--- config.mk ---
export PLATFORM = asap7
export DESIGN_NAME = ssp_rx
export DESIGN_NICKNAME = d
export VERILOG_FILES = /design/src/rtl/ssp_rx.sv
export SDC_FILE = /design/constraint.sdc
export NUM_CORES = 1
export LEC_CHECK = 0
export BUFFER_PORTS_ARGS = -buffer_cell BUFx2_ASAP7_75t_R
export CAP_MARGIN = 5
export CORE_ASPECT_RATIO = 0.6
export CORE_MARGIN = 3
export CORE_UTILIZATION = 61
export CORNER = WC
export DETAILED_ROUTE_END_ITERATION = 10
export PLACE_DENSITY = 0.83
export RECOVER_POWER = 25
export SLEW_MARGIN = 20
export SYNTH_ARGS = -nofsm -noshare
export SYNTH_HDL_FRONTEND = slang
export SYNTH_SLANG_ARGS = --single-unit
--- constraint.sdc ---
# times in ps, capacitances in fF
create_clock -name clk_i -period 575 [get_ports clk_i]
set_input_delay 0 -clock clk_i [delete_from_list [all_inputs] [get_ports clk_i]]
set_output_delay 0 -clock clk_i [all_outputs]
set_load 0.5 [all_outputs]
--- src/rtl/ssp_rx.sv ---
`default_nettype none
// ============================================================================
// Module   : ssp_rx
// Brief    : SSP serial receiver. Oversamples sspclkin/sspfssin/ssprxd in the
//            clk_i domain, deserialises 8-bit frames into a show-ahead FIFO.
//            Build option SSP_RX_LSB_FIRST_EN assembles bytes LSB first.
// Revision : 1.0
// ============================================================================
module ssp_rx #(
  parameter int FIFO_DEPTH  = 4,
  parameter int SYNC_STAGES = 2
) (
  input  logic       clk_i,
  input  logic       rst_i,
  input  logic       sspclkin,
  input  logic       sspfssin,
  input  logic       ssprxd,
  input  logic       do_read,
  input  logic       clr_err,
  output logic [7:0] rx_d,
  output logic       rx_empty,
  output logic       rx_full,
  output logic       rx_busy,
  output logic       rx_overrun,
  output logic       rx_frame_err
);

  localparam int                C_ADDR_W  = $clog2(FIFO_DEPTH);
  localparam logic [C_ADDR_W:0] C_PTR_ONE = {{C_ADDR_W{1'b0}}, 1'b1};

  typedef enum logic [0:0] {
    IDLE = 1'b0,
    RECV = 1'b1
  } state_t;

  logic [SYNC_STAGES-1:0] r_clk_sync;
  logic [SYNC_STAGES-1:0] r_fss_sync;
  logic [SYNC_STAGES-1:0] r_rxd_sync;
  logic                   r_clk_prev;
  logic                   w_sample;
  logic                   w_fss;
  logic                   w_rxd;

  state_t                 r_state;
  logic [2:0]             r_cnt;
  logic [7:0]             r_shift;
  logic [7:0]             w_shift_next;
  logic                   r_done;
  logic [7:0]             r_byte;
  logic                   r_busy;
  logic                   r_frame_err;

  logic [7:0]             r_mem [FIFO_DEPTH];
  logic [C_ADDR_W:0]      r_wr_ptr;
  logic [C_ADDR_W:0]      r_rd_ptr;
  logic                   r_overrun;
  logic                   w_empty;
  logic                   w_full;
  logic                   w_pop;
  logic                   w_push;

  // The clock chain resets high so a low sspclkin after reset is not a false edge.
  always_ff @(posedge clk_i or posedge rst_i) begin
    if (rst_i) begin
      r_clk_sync <= '1;
      r_fss_sync <= '0;
      r_rxd_sync <= '0;
      r_clk_prev <= 1'b1;
    end else begin
      r_clk_sync <= {r_clk_sync[SYNC_STAGES-2:0], sspclkin};
      r_fss_sync <= {r_fss_sync[SYNC_STAGES-2:0], sspfssin};
      r_rxd_sync <= {r_rxd_sync[SYNC_STAGES-2:0], ssprxd};
      r_clk_prev <= r_clk_sync[SYNC_STAGES-1];
    end
  end

  assign w_sample = r_clk_prev & ~r_clk_sync[SYNC_STAGES-1];
  assign w_fss    = r_fss_sync[SYNC_STAGES-1];
  assign w_rxd    = r_rxd_sync[SYNC_STAGES-1];

`ifdef SSP_RX_LSB_FIRST_EN
  assign w_shift_next = {w_rxd, r_shift[7:1]};
`else
  assign w_shift_next = {r_shift[6:0], w_rxd};
`endif

  always_ff @(posedge clk_i or posedge rst_i) begin
    if (rst_i) begin
      r_state     <= IDLE;
      r_cnt       <= 3'd0;
      r_shift     <= 8'h00;
      r_done      <= 1'b0;
      r_byte      <= 8'h00;
      r_busy      <= 1'b0;
      r_frame_err <= 1'b0;
    end else begin
      r_done <= 1'b0;
      if (clr_err) begin
        r_frame_err <= 1'b0;
      end
      if (w_sample) begin
        case (r_state)
          IDLE: begin
            if (w_fss) begin
              r_state <= RECV;
              r_busy  <= 1'b1;
              r_cnt   <= 3'd7;
              r_shift <= 8'h00;
            end
          end
          RECV: begin
            if (r_cnt == 3'd0) begin
              r_done  <= 1'b1;
              r_byte  <= w_shift_next;
              r_shift <= 8'h00;
              r_cnt   <= 3'd7;
              // A sync on the bit-0 sample chains straight into the next frame.
              if (!w_fss) begin
                r_state <= IDLE;
                r_busy  <= 1'b0;
              end
            end else if (w_fss) begin
              r_frame_err <= 1'b1;
              r_shift     <= 8'h00;
              r_cnt       <= 3'd7;
            end else begin
              r_shift <= w_shift_next;
              r_cnt   <= r_cnt - 3'd1;
            end
          end
          default: begin
            r_state <= IDLE;
            r_busy  <= 1'b0;
          end
        endcase
      end
    end
  end

  assign w_empty = (r_wr_ptr == r_rd_ptr);
  assign w_full  = (r_wr_ptr[C_ADDR_W] != r_rd_ptr[C_ADDR_W]) &&
                   (r_wr_ptr[C_ADDR_W-1:0] == r_rd_ptr[C_ADDR_W-1:0]);
  assign w_pop   = do_read & ~w_empty;
  // A same-cycle pop frees the slot, so a full FIFO can still accept the byte.
  assign w_push  = r_done & (~w_full | w_pop);

  always_ff @(posedge clk_i or posedge rst_i) begin
    if (rst_i) begin
      for (int i = 0; i < FIFO_DEPTH; i++) begin
        r_mem[i] <= 8'h00;
      end
      r_wr_ptr  <= '0;
      r_rd_ptr  <= '0;
      r_overrun <= 1'b0;
    end else begin
      if (w_push) begin
        r_mem[r_wr_ptr[C_ADDR_W-1:0]] <= r_byte;
        r_wr_ptr                      <= r_wr_ptr + C_PTR_ONE;
      end
      if (w_pop) begin
        r_rd_ptr <= r_rd_ptr + C_PTR_ONE;
      end
      if (clr_err) begin
        r_overrun <= 1'b0;
      end
      if (r_done && !w_push) begin
        r_overrun <= 1'b1;
      end
    end
  end

  assign rx_d         = r_mem[r_rd_ptr[C_ADDR_W-1:0]];
  assign rx_empty     = w_empty;
  assign rx_full      = w_full;
  assign rx_busy      = r_busy;
  assign rx_overrun   = r_overrun;
  assign rx_frame_err = r_frame_err;

endmodule
`default_nettype wire

==> results of run 1 <==
-- power groups by stage --
stage / sequential, mW / combinational (mW) / clock [mW]
CTS: 0.152 / 0.143 / 0.0719
finish: 0.153 / 0.142 / 0.0718
detailed placement: 0.155 / 0.140 / 0
global route: 0.154 / 0.149 / 0.0758
global placement: 0.154 / 0.139 / 0
floorplan: 0.147 / 0.125 / 0
-- path summary, 6_finish.rpt --
kind / startpoint / slack, ps / to / cells past startpoint
worst min-delay path: do_read / 6 / r_rd_ptr[0] / 5
worst max register to register: r_wr_ptr[1] / 86 / r_mem[31] / 4
worst min register to register: r_clk_sync[0] / 64 / r_clk_sync[1] / 1
max in group asynchronous: rst_i / 180 / r_mem[31] / 5
min in group asynchronous: rst_i / 128 / rx_overrun / 4
worst max-delay path: r_rd_ptr[1] / 82 / rx_d[1] / 6
-- sequential cells by signal, summed over array words and instances, names as in the netlist, 2 cells and up --
| signal | count |
|---|---|
| r_wr_ptr | 3 |
| r_rd_ptr | 3 |
| r_rxd_sync | 2 |
| r_byte | 8 |
| r_mem | 32 |
| r_cnt | 3 |
| r_fss_sync | 2 |
| r_clk_sync | 2 |
| r_shift | 7 |
-- critical path, stage by stage (launching register included) --
cell and delay, ps:
DFFASRHQNx1_ASAP7_75t_R 118, BUFx2_ASAP7_75t_R 71, INVx1_ASAP7_75t_R 70, BUFx2_ASAP7_75t_R 63, OAI21x1_ASAP7_75t_R 18, AO21x1_ASAP7_75t_R 32
BUFx2_ASAP7_75t_R 29
-- area by class of cell --
cell class | instances | area, um2 | share of cell area
clock buffers | 14 | 1.516 | 0.02703
clock inverters | 1 | 0.07290 | 0.001299
inverters | 29 | 1.283 | 0.02287
multi-input cells | 179 | 19.65 | 0.3503
flip-flops and latches | 68 | 25.78 | 0.4595
well taps | 48 | 1.400 | 0.02495
tie cells | 68 | 2.974 | 0.05301
repair buffers | 47 | 3.426 | 0.06107
-- layout by cell type (no fill, tap or decap), types with 10 or more instances in the layout --
cell	instances
AO21x1_ASAP7_75t_R	10
OA21x2_ASAP7_75t_R	20
OAI21x1_ASAP7_75t_R	12
TIEHIx1_ASAP7_75t_R	68
AOI21x1_ASAP7_75t_R	33
AND3x1_ASAP7_75t_R	23
BUFx2_ASAP7_75t_R	50
DFFASRHQNx1_ASAP7_75t_R	68
AND2x2_ASAP7_75t_R	10
INVx1_ASAP7_75t_R	28
NAND2x1_ASAP7_75t_R	10
-- layer usage --
metal,share of wire,up-vias,track usage
M1,-,1151,-
M2,0.37,1725,0.1234
M3,0.45,255,0.09007
M4,0.15,32,0.02105
M5,0.025,2,0.01297
M6,0.0022,0,0
M7,0,-,0
-- synthesized netlist by cell type, drive strengths merged, types with 2 or more instances --
library cell | count | area (um2)
AND2 | 10 | 0.8748
AND3 | 23 | 2.012
AND4 | 2 | 0.2041
AO21 | 10 | 0.8748
AOI21 | 33 | 3.849
AOI22 | 8 | 1.166
BUF | 20 | 2.172
DFFASRHQN | 68 | 25.78
INV | 29 | 1.283
NAND2 | 11 | 1.021
NOR2 | 3 | 0.3791
OA21 | 20 | 2.041
OA211 | 9 | 1.050
OAI21 | 12 | 1.400
OAI22 | 8 | 1.166
OR2 | 8 | 0.6998
OR3 | 4 | 0.3499
OR4 | 5 | 0.5103
OR5 | 2 | 0.2333
XNOR2 | 8 | 1.341
XOR2 | 3 | 0.4811
-- kinds of logic (layout without fill, tap and decap cells) --
family / after synthesis / after routing / share of synthesized area
flops: 68 / 68 / 0.5268
simple gates: 68 / 68 / 0.1284
xor+xnor: 11 / 11 / 0.03725
other cells: 1 / 68 / 0.0008939
buf+inv: 49 / 91 / 0.07062
compound gates: 100 / 100 / 0.2360
-- what timing repair did --
item                      CTS  global route
hold endpoints to repair   54             0
setup buffers               0             0
hold buffers               21             0
-- stage by stage --
step                hold slack, ps  instance area (um2)    util  setup slack [ps]
floorplan                   -18.86                51.86       -             153.4
global placement             6.885                53.01  0.7113             98.93
detailed placement           6.975                53.01  0.7113             91.91
CTS                          4.223                56.13  0.7531             80.72
global route                 3.817                56.10  0.7527             64.59
finish                       6.076                56.10  0.7527             81.52
==> results.txt, run 1 <==
The tools report the total number of placement rows as 24. The switching share of total power was 0.3583; the final period demand of the worst path was 493.5 ps. In this run the cell area of the synthesized design comes to 48.93 um2. In this run the remaining antenna-violating nets after routing total 0.

The fraction of layout cells with a size suffix above 1 was 0.2956; the post-route clock period utilization was 0.8582. The run gives 409 as the number of nets in the layout. The number of pins exceeding their max-slew limit in the final report is 48. Most instantiated flip-flop cell in the synthesis netlist: DFFASRHQNx1_ASAP7_75t_R.

The clock passes through at most 2 buffers. The average cell area after synthesis came out at 0.1647 um2. The class of the most critical setup path was reg2out.

Number of warnings reported in the yosys synthesis log: 1. Pin placement for this block handled 20 I/O pins. The worst setup path is launched from a flop.

In the final routing, the length of wire on M2 measures 342 um. The path type of the worst min-delay path was in2reg. The logs give 418 for the count of placed standard cells including taps and 523.4 nW for the static leakage power.

The area of the core region was 74.53 um2; the vias per cell was 6.971. The detailed-route DRC error count came out at 0. Maximum fanout along the worst path: 15. The slew at the pin closest to its max-slew limit is 613.5 ps, and the sum of overflow across all layers after global routing is 0. Entering global routing, the biggest net connects 48 pins.

The tools report the register share of total power as 0.417. For the register area share after synthesis, the log shows 0.5268. The tools report the number of instances resized during post-cts repair as 0. The max-capacitance violation count came out at 0. The area added between synthesis and finish was 14.66%; the final total negative setup slack was 0 ps.

For the via count of the first global-routing pass, the log shows 2802. The first global-routing pass estimated 1463 um of wire. The count of buffers inserted at the top-level ports was 19; the synthesized instance count was 297.

Fraction of registers with async set/reset: 1.000. M4 layer wire length in the routed design: 136 um. The tree built by TritonCTS fans out to 68 sinks. The starting utilization of the core area is 0.6565. Clock share of power: 0.196. TritonCTS built the clock tree.

Dividing total power by cell area gives a power density of 6529 nW/um2. For the internal power, the log shows 234.6 uW. For this run, the top clock speed supported by timing is 2026 MHz. The run gives 0.387 as the fraction of power consumed by combinational cells. Setup violations remaining at the end of the flow were counted as 0. The wire-length estimate of the detail-placed layout is 697.1 um.

The number of CTS-inserted buffers was 9. The checks that failed: max-slew violations. Data on the critical path is required at its endpoint by 575 ps.

For this run, the number of standard cells in the final layout without fillers is 454. The run finished, with violations left. The final-report hold violation count is 0. In this run the clock root is driven by a BUFx4_ASAP7_75t_R. For the final database, setup skew stands at 5.418 ps. The die footprint came out at 227.2 um2. The run gives 0.5857 as the routability congestion estimate. Setup repair after global routing left no endpoint under its margin. Measured along the y axis, the die boundary spans 12.94 um. Clock slew at the register clock pins of the worst setup and hold paths: 31 ps. For the largest vdd supply drop, the log shows 1.689 mV. The pre-antenna-repair detailed-routing pass consisted of 4 iterations. At the worst endpoint, the arrival time is 493 ps.

The worst max-slew margin expressed relative to the limit was -0.9172. The final layout contains routed wiring with a total length of 918 um. The die is 17.56 um wide. Count of inserted antenna diode cells: 0. The logs give 146 for the starting DRC count in detailed routing and 131.2 uW for the switching power.

Category of the worst setup path capture point: an output pin. The tools report the number of distinct library cell variants in the gate-level netlist after synthesis as 29. The total design power is 366.3 uW, and the later-pin clock latency in the skew report is 90 ps. The wire length per cell was 2.022 um.

In this run the number of H-tree levels came out at 3. The combined global-route utilization of all metal layers was 0.05062; the count of filler cells inserted in the layout was 377. The tools report the M3 wirelength from detailed routing as 413 um. Synthesis inferred 68 register bits.

For this block, the via count after detailed routing is 3165.
No activity file was read; power rests on OpenSTA's default activity.
==> run 2, diff against run 1 <==
--- a/config.mk
+++ b/config.mk
@@ -5,11 +5,12 @@
 export SDC_FILE = /design/constraint.sdc
 export NUM_CORES = 1
 export LEC_CHECK = 0
+export ABC_AREA = 1
 export BUFFER_PORTS_ARGS = -buffer_cell BUFx2_ASAP7_75t_R
 export CAP_MARGIN = 5
 export CORE_ASPECT_RATIO = 0.6
 export CORE_MARGIN = 3
-export CORE_UTILIZATION = 61
+export CORE_UTILIZATION = 62
 export CORNER = WC
 export DETAILED_ROUTE_END_ITERATION = 10
 export PLACE_DENSITY = 0.83
==> run 2 against run 1 <==
Setup slack lost 43 ps. Largest power group is now combinational cells. Critical path depth stayed put. The run still ends with max-slew violations unresolved. Routed wire length is 7.5% higher. Global-route usage is essentially flat. Maximum frequency shrank 8.0%. Count of clock-buffer cells in the layout down 1.
==> results.txt, run 2 <==
The final HPWL from detailed placement came out at 691.5 um (-0.80%). The buffer cell driving the clock tree root is BUFx4_ASAP7_75t_R. The worst setup path is captured at an output pin. The tools report the static leakage power as 585.8 nW (+12%). Number of detailed-routing iterations run before antenna repair: 4 (unchanged). Leaving out fill and tap cells, the most frequent cells in the layout are DFFASRHQNx1_ASAP7_75t_R, TIEHIx1_ASAP7_75t_R, INVx1_ASAP7_75t_R, OAI21x1_ASAP7_75t_R, BUFx2_ASAP7_75t_R. The tools report the routed wire length as 987 um (+7.5%). The logs give 536 ps (+43 ps) for the arrival time at the worst endpoint and 0 (unchanged) for the sum of overflow across all layers after global routing.

The tools report the core occupancy in the finished layout as 0.7335 (-0.01927). The number of pins exceeding their max-slew limit in the final report is 49 (+2.1%). The library cell with the largest summed area after synthesis was DFFASRHQNx1_ASAP7_75t_R. The run gives 68 (unchanged) as the clock sink count. The logs give 3188 (+14%) for the via count of the first global-routing pass and -1.068 (-0.1504) for the worst max-slew margin expressed relative to the limit. The class of the most critical setup path was reg2out.

The buffer depth of the longest clock path was 2 (unchanged). The worst setup slack before clock tree synthesis was 102.8 ps (+10.85 ps). The post-synthesis register bit count was 68 (unchanged); the starting utilization of the core area was 0.6591 (+0.002589).

The run gives 455 (+21%) as the count of filler cells inserted in the layout. The most instantiated flip-flop cell in the synthesis netlist was DFFASRHQNx1_ASAP7_75t_R. The post-synthesis cell area came out at 56.96 um2 (+16%). The largest stage delay on the critical path came out at 111 ps (-7 ps). The count of placed standard cells including taps was 494 (+18%).

The slowest stage of the critical path is the INVx1_ASAP7_75t_R cell. The logs give 9 (unchanged) for the number of CTS-inserted buffers and 479 (+17%) for the number of nets in the layout. After synthesis, the most frequently instantiated cells are DFFASRHQNx1_ASAP7_75t_R, INVx1_ASAP7_75t_R, OAI21x1_ASAP7_75t_R. The final critical-path setup slack is 38.74 ps (-42.78 ps). Path type of the worst min-delay path: in2reg. The via count is 3429 (+8.3%), and the total power divided by cell area is 5300 nW/um2 (-19%). The run gives 1 (unchanged) as the number of warnings reported in the yosys synthesis log. The number of instances resized during post-cts repair is 0 (unchanged), and the top-level I/O count is 20 (unchanged). The run gives 0 (unchanged) as the number of nets still failing antenna checks after routing.

The footprint of the multi-input gates is 25.72 um2 (+31%), and the post-route clock period utilization is 0.9326 (+0.07440). TritonCTS built the clock tree. The wire length of the first global-routing pass was 1599 um (+9.3%). The signal on the critical path passes through BUFx2 > INVx1 > AO21x1 > AO21x1 > NAND2x1 > BUFx2.

The total number of H-tree levels was 3 (unchanged). The die extent in y is 13.42 um (+3.8%), and the max-capacitance violation count is 0 (unchanged). Area added between synthesis and finish: 11.29%. Vias per cell: 6.519 (-6.5%). The data required time at the worst endpoint is 575 ps (about the same), and the number of non-filler instances in the completed layout is 526 (+16%).

The count of buffers inserted at the top-level ports came out at 19 (unchanged). In the final layout, the registers with the most flip-flops are r_mem x32, r_byte x8, r_shift x7. The clock slew at the register clock pins of the worst setup and hold paths was 30 ps (about the same); the final-report hold violation count was 0 (unchanged). The count of inserted antenna diode cells came out at 0 (unchanged). Area of all sequential standard cells: 25.78 um2 (unchanged). The routability congestion estimate was 0.5317 (-9.2%); the fraction of registers with async set/reset was 1.000 (unchanged).

The run finished, with violations left. Maximum fanout along the worst path: 19 (+4). The overall die width works out to 18.37 um (+4.6%). Register bank with the most flops: r_mem. The combined global-route utilization of all metal layers is 0.05018 (-0.0004405), and the maximum clock skew at final layout is 4.851 ps (-0.5678 ps). Maximum number of pins on one net before global-route repair: 49 (+2.1%).

The synthesized instance count was 369 (+24%). Setup repair after global routing left no endpoint under its margin. The fraction of layout cells with a size suffix above 1 works out to 0.2384 (-0.05717).

The later-pin clock latency in the skew report was 89 ps (about the same). The maximum frequency from static timing analysis was 1865 MHz (-8.0%). The average cell area after synthesis was 0.1544 um2 (-6.3%). The tools report the total number of placement rows as 26 (+8.3%). The detailed-route DRC error count was 0 (unchanged). The number of buffers and inverters on the critical path came out at 3 (-1). STA classifies the critical path startpoint as a flop.

The register area share after synthesis came out at 0.4525 (-0.07430). The wire length per cell was 1.876 um (-7.2%). The number of endpoints failing setup at the final stage is 0 (unchanged), and the area of the core region is 86.43 um2 (+16%).

The starting DRC count in detailed routing is 108 (-26%). By area the synthesized netlist is led by DFFASRHQNx1_ASAP7_75t_R, OAI21x1_ASAP7_75t_R, NAND3x1_ASAP7_75t_R. For the die footprint, the log shows 246.7 um2 (+8.6%).

The number of distinct library cell variants in the gate-level netlist after synthesis is 30 (+3.4%). The share of Yosys cell area claimed by the top area cell type works out to 0.4525 (-0.07430). The cell with the most instances after synthesis was DFFASRHQNx1_ASAP7_75t_R. The tools report the largest vdd supply drop as 1.756 mV (+4.0%). The final reports fail on max-slew violations. The kind of cell with the highest combined delay along the critical path is buffers and inverters. The slew at the pin closest to its max-slew limit works out to 661.6 ps (+48.12 ps).

The final period demand of the worst path came out at 536.3 ps (+42.78 ps). The number of flip-flops under the largest register name is 32 (unchanged), and the final total negative setup slack is 0 ps (unchanged).
-- run 2: worst reg2reg max path, stage by stage (launching register included) --
cell,delay [ps]
DFFASRHQNx1_ASAP7_75t_R,141
XOR2x1_ASAP7_75t_R,71
NOR3x2_ASAP7_75t_R,38
AOI21x1_ASAP7_75t_R,22
BUFx5_ASAP7_75t_R,92
NAND3x1_ASAP7_75t_R,62
NAND2x2_ASAP7_75t_R,24
-- run 2: power breakdown --
| part | internal, mW | switching [mW] |
|---|---|---|
| clock network | 0.0272 | 0.0335 |
| registers | 0.0970 | 0.0124 |
| logic | 0.0638 | 0.101 |
-- run 2: worst paths after layout --
| check | cells after the start | slack [ps] | start | end |
|---|---|---|---|---|
| setup / recovery | 6 | 39 | r_rd_ptr[0] | rx_d[4] |
| hold / removal | 5 | 14 | ssprxd | r_rxd_sync[0] |
| setup reg to reg | 6 | 95 | r_wr_ptr[1] | r_mem[20] |
| hold reg to reg | 1 | 68 | r_fss_sync[0] | r_fss_sync[1] |
| max in group asynchronous | 5 | 141 | rst_i | r_mem[24] |
| min in group asynchronous | 4 | 146 | rst_i | rx_frame_err |
-- run 2: final cells by class --
cell class              count  area share
flip-flops and latches     68      0.4066
inverters                  65     0.04577
repair buffers             44     0.05198
well taps                  52     0.02392
clock buffers              13     0.01909
multi-input cells         216      0.4057
tie cells                  68     0.04692
-- run 2: cell families (layout without fill, tap and decap cells) --
kind of cell    Yosys count  count (layout)  synth area share
compound gates           97              97            0.1784
xor+xnor                  8               8           0.02304
simple gates            111             111            0.2501
other cells               1              68         0.0007679
buf+inv                  84             122           0.09521
flops                    68              68            0.4525
-- run 2: repair_timing --
item                                   in CTS  in global routing
endpoints found under the hold margin      54                  0
setup buffers                               0                  0
hold buffers                               19                  0
-- run 2: metrics by stage --
stage / instance area (um2) / total power [mW] / hold WS (ps)
6_report: 63.39 / 0.3360 / 13.65
3_3_place_gp: 60.83 / 0.2741 / 6.921
4_1_cts: 63.42 / 0.3373 / 9.979
3_5_place_dp: 60.83 / 0.2758 / 6.983
2_1_floorplan: 59.89 / 0.2467 / -18.86
5_1_grt: 63.39 / 0.3495 / 9.159
-- run 2: layer usage --
metal  vias up  routed length, um  global-route usage
M1        1301                  -                   -
M2        1903                383              0.1196
M3         204                471             0.09241
M4          21                113             0.02028
M5           0                 19             0.01163
M6           0                  0                   0
M7           -                  0                   0
==> run 3, diff against run 2 <==
--- a/config.mk
+++ b/config.mk
@@ -10,10 +10,11 @@
 export CAP_MARGIN = 5
 export CORE_ASPECT_RATIO = 0.6
 export CORE_MARGIN = 3
-export CORE_UTILIZATION = 62
+export CORE_UTILIZATION = 63
 export CORNER = WC
+export CTS_BUF_LIST = BUFx4_ASAP7_75t_R BUFx8_ASAP7_75t_R
 export DETAILED_ROUTE_END_ITERATION = 10
-export PLACE_DENSITY = 0.83
+export PLACE_DENSITY = 0.84
 export RECOVER_POWER = 25
 export SLEW_MARGIN = 20
 export SYNTH_ARGS = -nofsm -noshare
==> run 3 against run 2 <==
The run now ends clean. Global-route usage about the same. Utilization is 1.7 points higher. Non-clock buffer count rose by 4. First-iteration DRC count fell by 3.7%. Highest routed layer unchanged.
==> results.txt, run 3 (synthesized netlist as in run 2, its figures left out) <==
The count of inserted antenna diode cells was 0 (unchanged). The run gives 51 (+4.1%) as the maximum number of pins on one net before global-route repair. The buffer cell driving the clock tree root was BUFx4_ASAP7_75t_R. The instance count along the most critical hold path works out to 5 (unchanged). The count of buffers inserted at the top-level ports works out to 19 (unchanged). The number of detailed-routing iterations run before antenna repair came out at 2 (-2).

In this run the critical register-to-register path is launched from r_wr_ptr[1]. The tools report the max-capacitance violation count as 0 (unchanged). The slew at the pin closest to its max-slew limit works out to 228.8 ps (-432.8 ps). The worst setup path is captured at an output pin.

The path with the worst hold slack has its endpoint at r_rxd_sync[0]. The logs give 26 (unchanged) for the total number of placement rows and 85.67 um2 (-0.88%) for the area of the core region. Post-CTS setup buffer count: 0 (unchanged).

The fraction of layout cells with a size suffix above 1 came out at 0.2495 (+0.01108). The top-level I/O count is 20 (unchanged). TritonCTS built the clock tree. The tools report the category of the worst setup path launch point as a flop. Traced cell by cell, the critical path runs through BUFx2 > INVx1 > AO21x1 > AO21x1 > NAND2x1 > BUFx2. The number of CTS-inserted buffers came out at 9 (unchanged). The logs give 985 um (-0.20%) for the routed wire length and 0.6649 (+0.005831) for the starting utilization of the core area.

The buffer depth of the longest clock path came out at 2 (unchanged). The via count was 3563 (+3.9%); the combined global-route utilization of all metal layers was 0.05047 (+0.0002897). In this run the worst hold path is classified as in2reg.

The overall die width is 18.28 um (-0.54%), and the number of instances resized during post-cts repair is 0 (unchanged). Number of buffers and inverters on the critical path: 3 (unchanged). The number of endpoints failing setup at the final stage is 0 (unchanged), and the total power divided by cell area is 5509 nW/um2 (+4.0%). The largest vdd supply drop was 2.423 mV (+38%); the wire length of the first global-routing pass was 1628 um (+1.8%). The tools report the detailed-route DRC error count as 0 (unchanged). The final period demand of the worst path is 547.3 ps (+11.00 ps). The logs give 0 ps (unchanged) for the final total negative setup slack and 68 (unchanged) for the clock sink count.

The die footprint is 244.2 um2 (-0.98%), and the final-report hold violation count is 0 (unchanged). The register bank with the most flops was r_mem. The tools report the routability congestion estimate as 0.5490 (+3.3%). Worst max-slew margin expressed relative to the limit: 0.2851 (+1.353). The flow ran to the end, and the final reports show no timing, DRC or antenna violations.

Data required time at the worst endpoint: 575 ps (about the same). The class of the most critical setup path was reg2out. The arrival time at the worst endpoint was 547 ps (+11 ps).

The maximum clock skew at final layout is 5.188 ps (+0.3379 ps). The clock slew at the register clock pins of the worst setup and hold paths is 31 ps (about the same). Largest stage delay on the critical path: 117 ps (+6 ps). For the number of pins exceeding their max-slew limit in the final report, the log shows 0 (-100%).

The logs give 483 (+0.84%) for the number of nets in the layout and 25.78 um2 (unchanged) for the area of all sequential standard cells. Setup repair after global routing left no endpoint under its margin. The tools report the startpoint of the lowest-slack hold path as ssprxd. The tools report the static leakage power as 602.8 nW (+2.9%). The footprint of the multi-input gates came out at 25.72 um2 (unchanged). Count of placed standard cells including taps: 494 (unchanged). The starting DRC count in detailed routing is 104 (-3.7%). Maximum fanout along the worst path: 19 (unchanged).

The endpoint identified for the worst register-to-register timing path is r_mem[18]. The kind of cell with the highest combined delay along the critical path is buffers and inverters. The final HPWL from detailed placement came out at 697.6 um (+0.88%). The number of hold buffers added after cts is 19 (unchanged), and the number of non-filler instances in the completed layout is 533 (+1.3%).

For the count of filler cells inserted in the layout, the log shows 435 (-4.4%). The post-route clock period utilization was 0.9518 (+0.01913); the total number of H-tree levels was 3 (unchanged). The number of flip-flops under the largest register name was 32 (unchanged). Slack of the worst reg-to-reg path: 103 ps (+7 ps).

The tools report the number of nets still failing antenna checks after routing as 0 (unchanged). In the final layout, the registers with the most flip-flops are r_mem x32, r_byte x8, r_shift x7. The wire length per cell was 1.848 um (-1.5%).

Compared with the post-synthesis result, the final layout area differs by 12.90%. Among all stages on the critical path, the largest delay is contributed by INVx1_ASAP7_75t_R. For the via count of the first global-routing pass, the log shows 3241 (+1.7%).

The path depth of the worst reg2reg path was 7 (+1). The vias per cell is 6.685 (+2.5%). Leaving out fill and tap cells, the most frequent cells in the layout are DFFASRHQNx1_ASAP7_75t_R, TIEHIx1_ASAP7_75t_R, INVx1_ASAP7_75t_R, OAI21x1_ASAP7_75t_R, BUFx2_ASAP7_75t_R. Maximum frequency from static timing analysis: 1827 MHz (-2.0%). Later-pin clock latency in the skew report: 90 ps (about the same).

The die extent in y was 13.37 um (-0.44%); the sum of overflow across all layers after global routing was 0 (unchanged).
==> run 3: cell count changes in the layout (fill, tap and decap cells not counted) <==
cell                previous run  this run
BUFx5_ASAP7_75t_R              2         1
BUFx6f_ASAP7_75t_R             0         1
INVx2_ASAP7_75t_R              4         5
BUFx4_ASAP7_75t_R              9        12
BUFx8_ASAP7_75t_R              0         3
==> run 3: worst reg2reg max path, stage delays in order (launching register included) <==
cell                     delay (ps)
DFFASRHQNx1_ASAP7_75t_R         144
XOR2x1_ASAP7_75t_R               71
NOR2x1_ASAP7_75t_R               36
NAND2x1_ASAP7_75t_R              20
OAI21x1_ASAP7_75t_R              19
BUFx5_ASAP7_75t_R                68
OAI21x1_ASAP7_75t_R              59
NAND2x2_ASAP7_75t_R              25
==> run 3: metrics by stage <==
step,hold WS [ps],area [um2],total power [mW],utilization,worst slack (ps)
finish,13.47,64.31,0.3543,0.7507,27.74
global route,6.999,64.31,0.3686,0.7507,6.195
CTS,9.131,64.05,0.3556,0.7476,32.91
detailed placement,6.961,60.86,0.2757,0.7103,115.4
global placement,6.965,60.86,0.2738,0.7103,122.5
floorplan,-18.86,59.89,0.2467,-,153.4
==> run 3: power breakdown <==
group	switching (mW)	leakage [nW]	internal, mW
Combinational	0.101	435	0.0641
Clock	0.0362	30.4	0.0431
Sequential	0.0125	138	0.0969
==> run 3: layer usage <==
metal	wire length (um)	part of all wire	vias up	track usage
M7	0	0	-	0
M6	0	0	0	0
M5	20	0.020	0	0.01188
M4	114	0.12	26	0.02095
M3	472	0.48	219	0.09389
M2	378	0.38	2006	0.1186
M1	-	-	1312	-
==> run 3: final cells by class <==
cell class | instances | area share
well taps | 52 | 0.02358
tie cells | 68 | 0.04625
repair buffers | 48 | 0.05622
inverters | 65 | 0.04511
clock inverters | 1 | 0.0009068
clock buffers | 15 | 0.02720
flip-flops and latches | 68 | 0.4008
multi-input cells | 216 | 0.3999
==> run 3: how the worst max path moves through the flow <==
stage                 from          to  depth (start not counted)
2_1_floorplan        rst_i  r_clk_prev                          1
3_3_place_gp   r_wr_ptr[1]   r_mem[19]                          7
3_5_place_dp   r_wr_ptr[1]    r_mem[3]                          7
4_1_cts        r_rd_ptr[0]     rx_d[4]                          6
5_1_grt        r_rd_ptr[0]     rx_d[4]                          6
6_report       r_rd_ptr[0]     rx_d[4]                          6
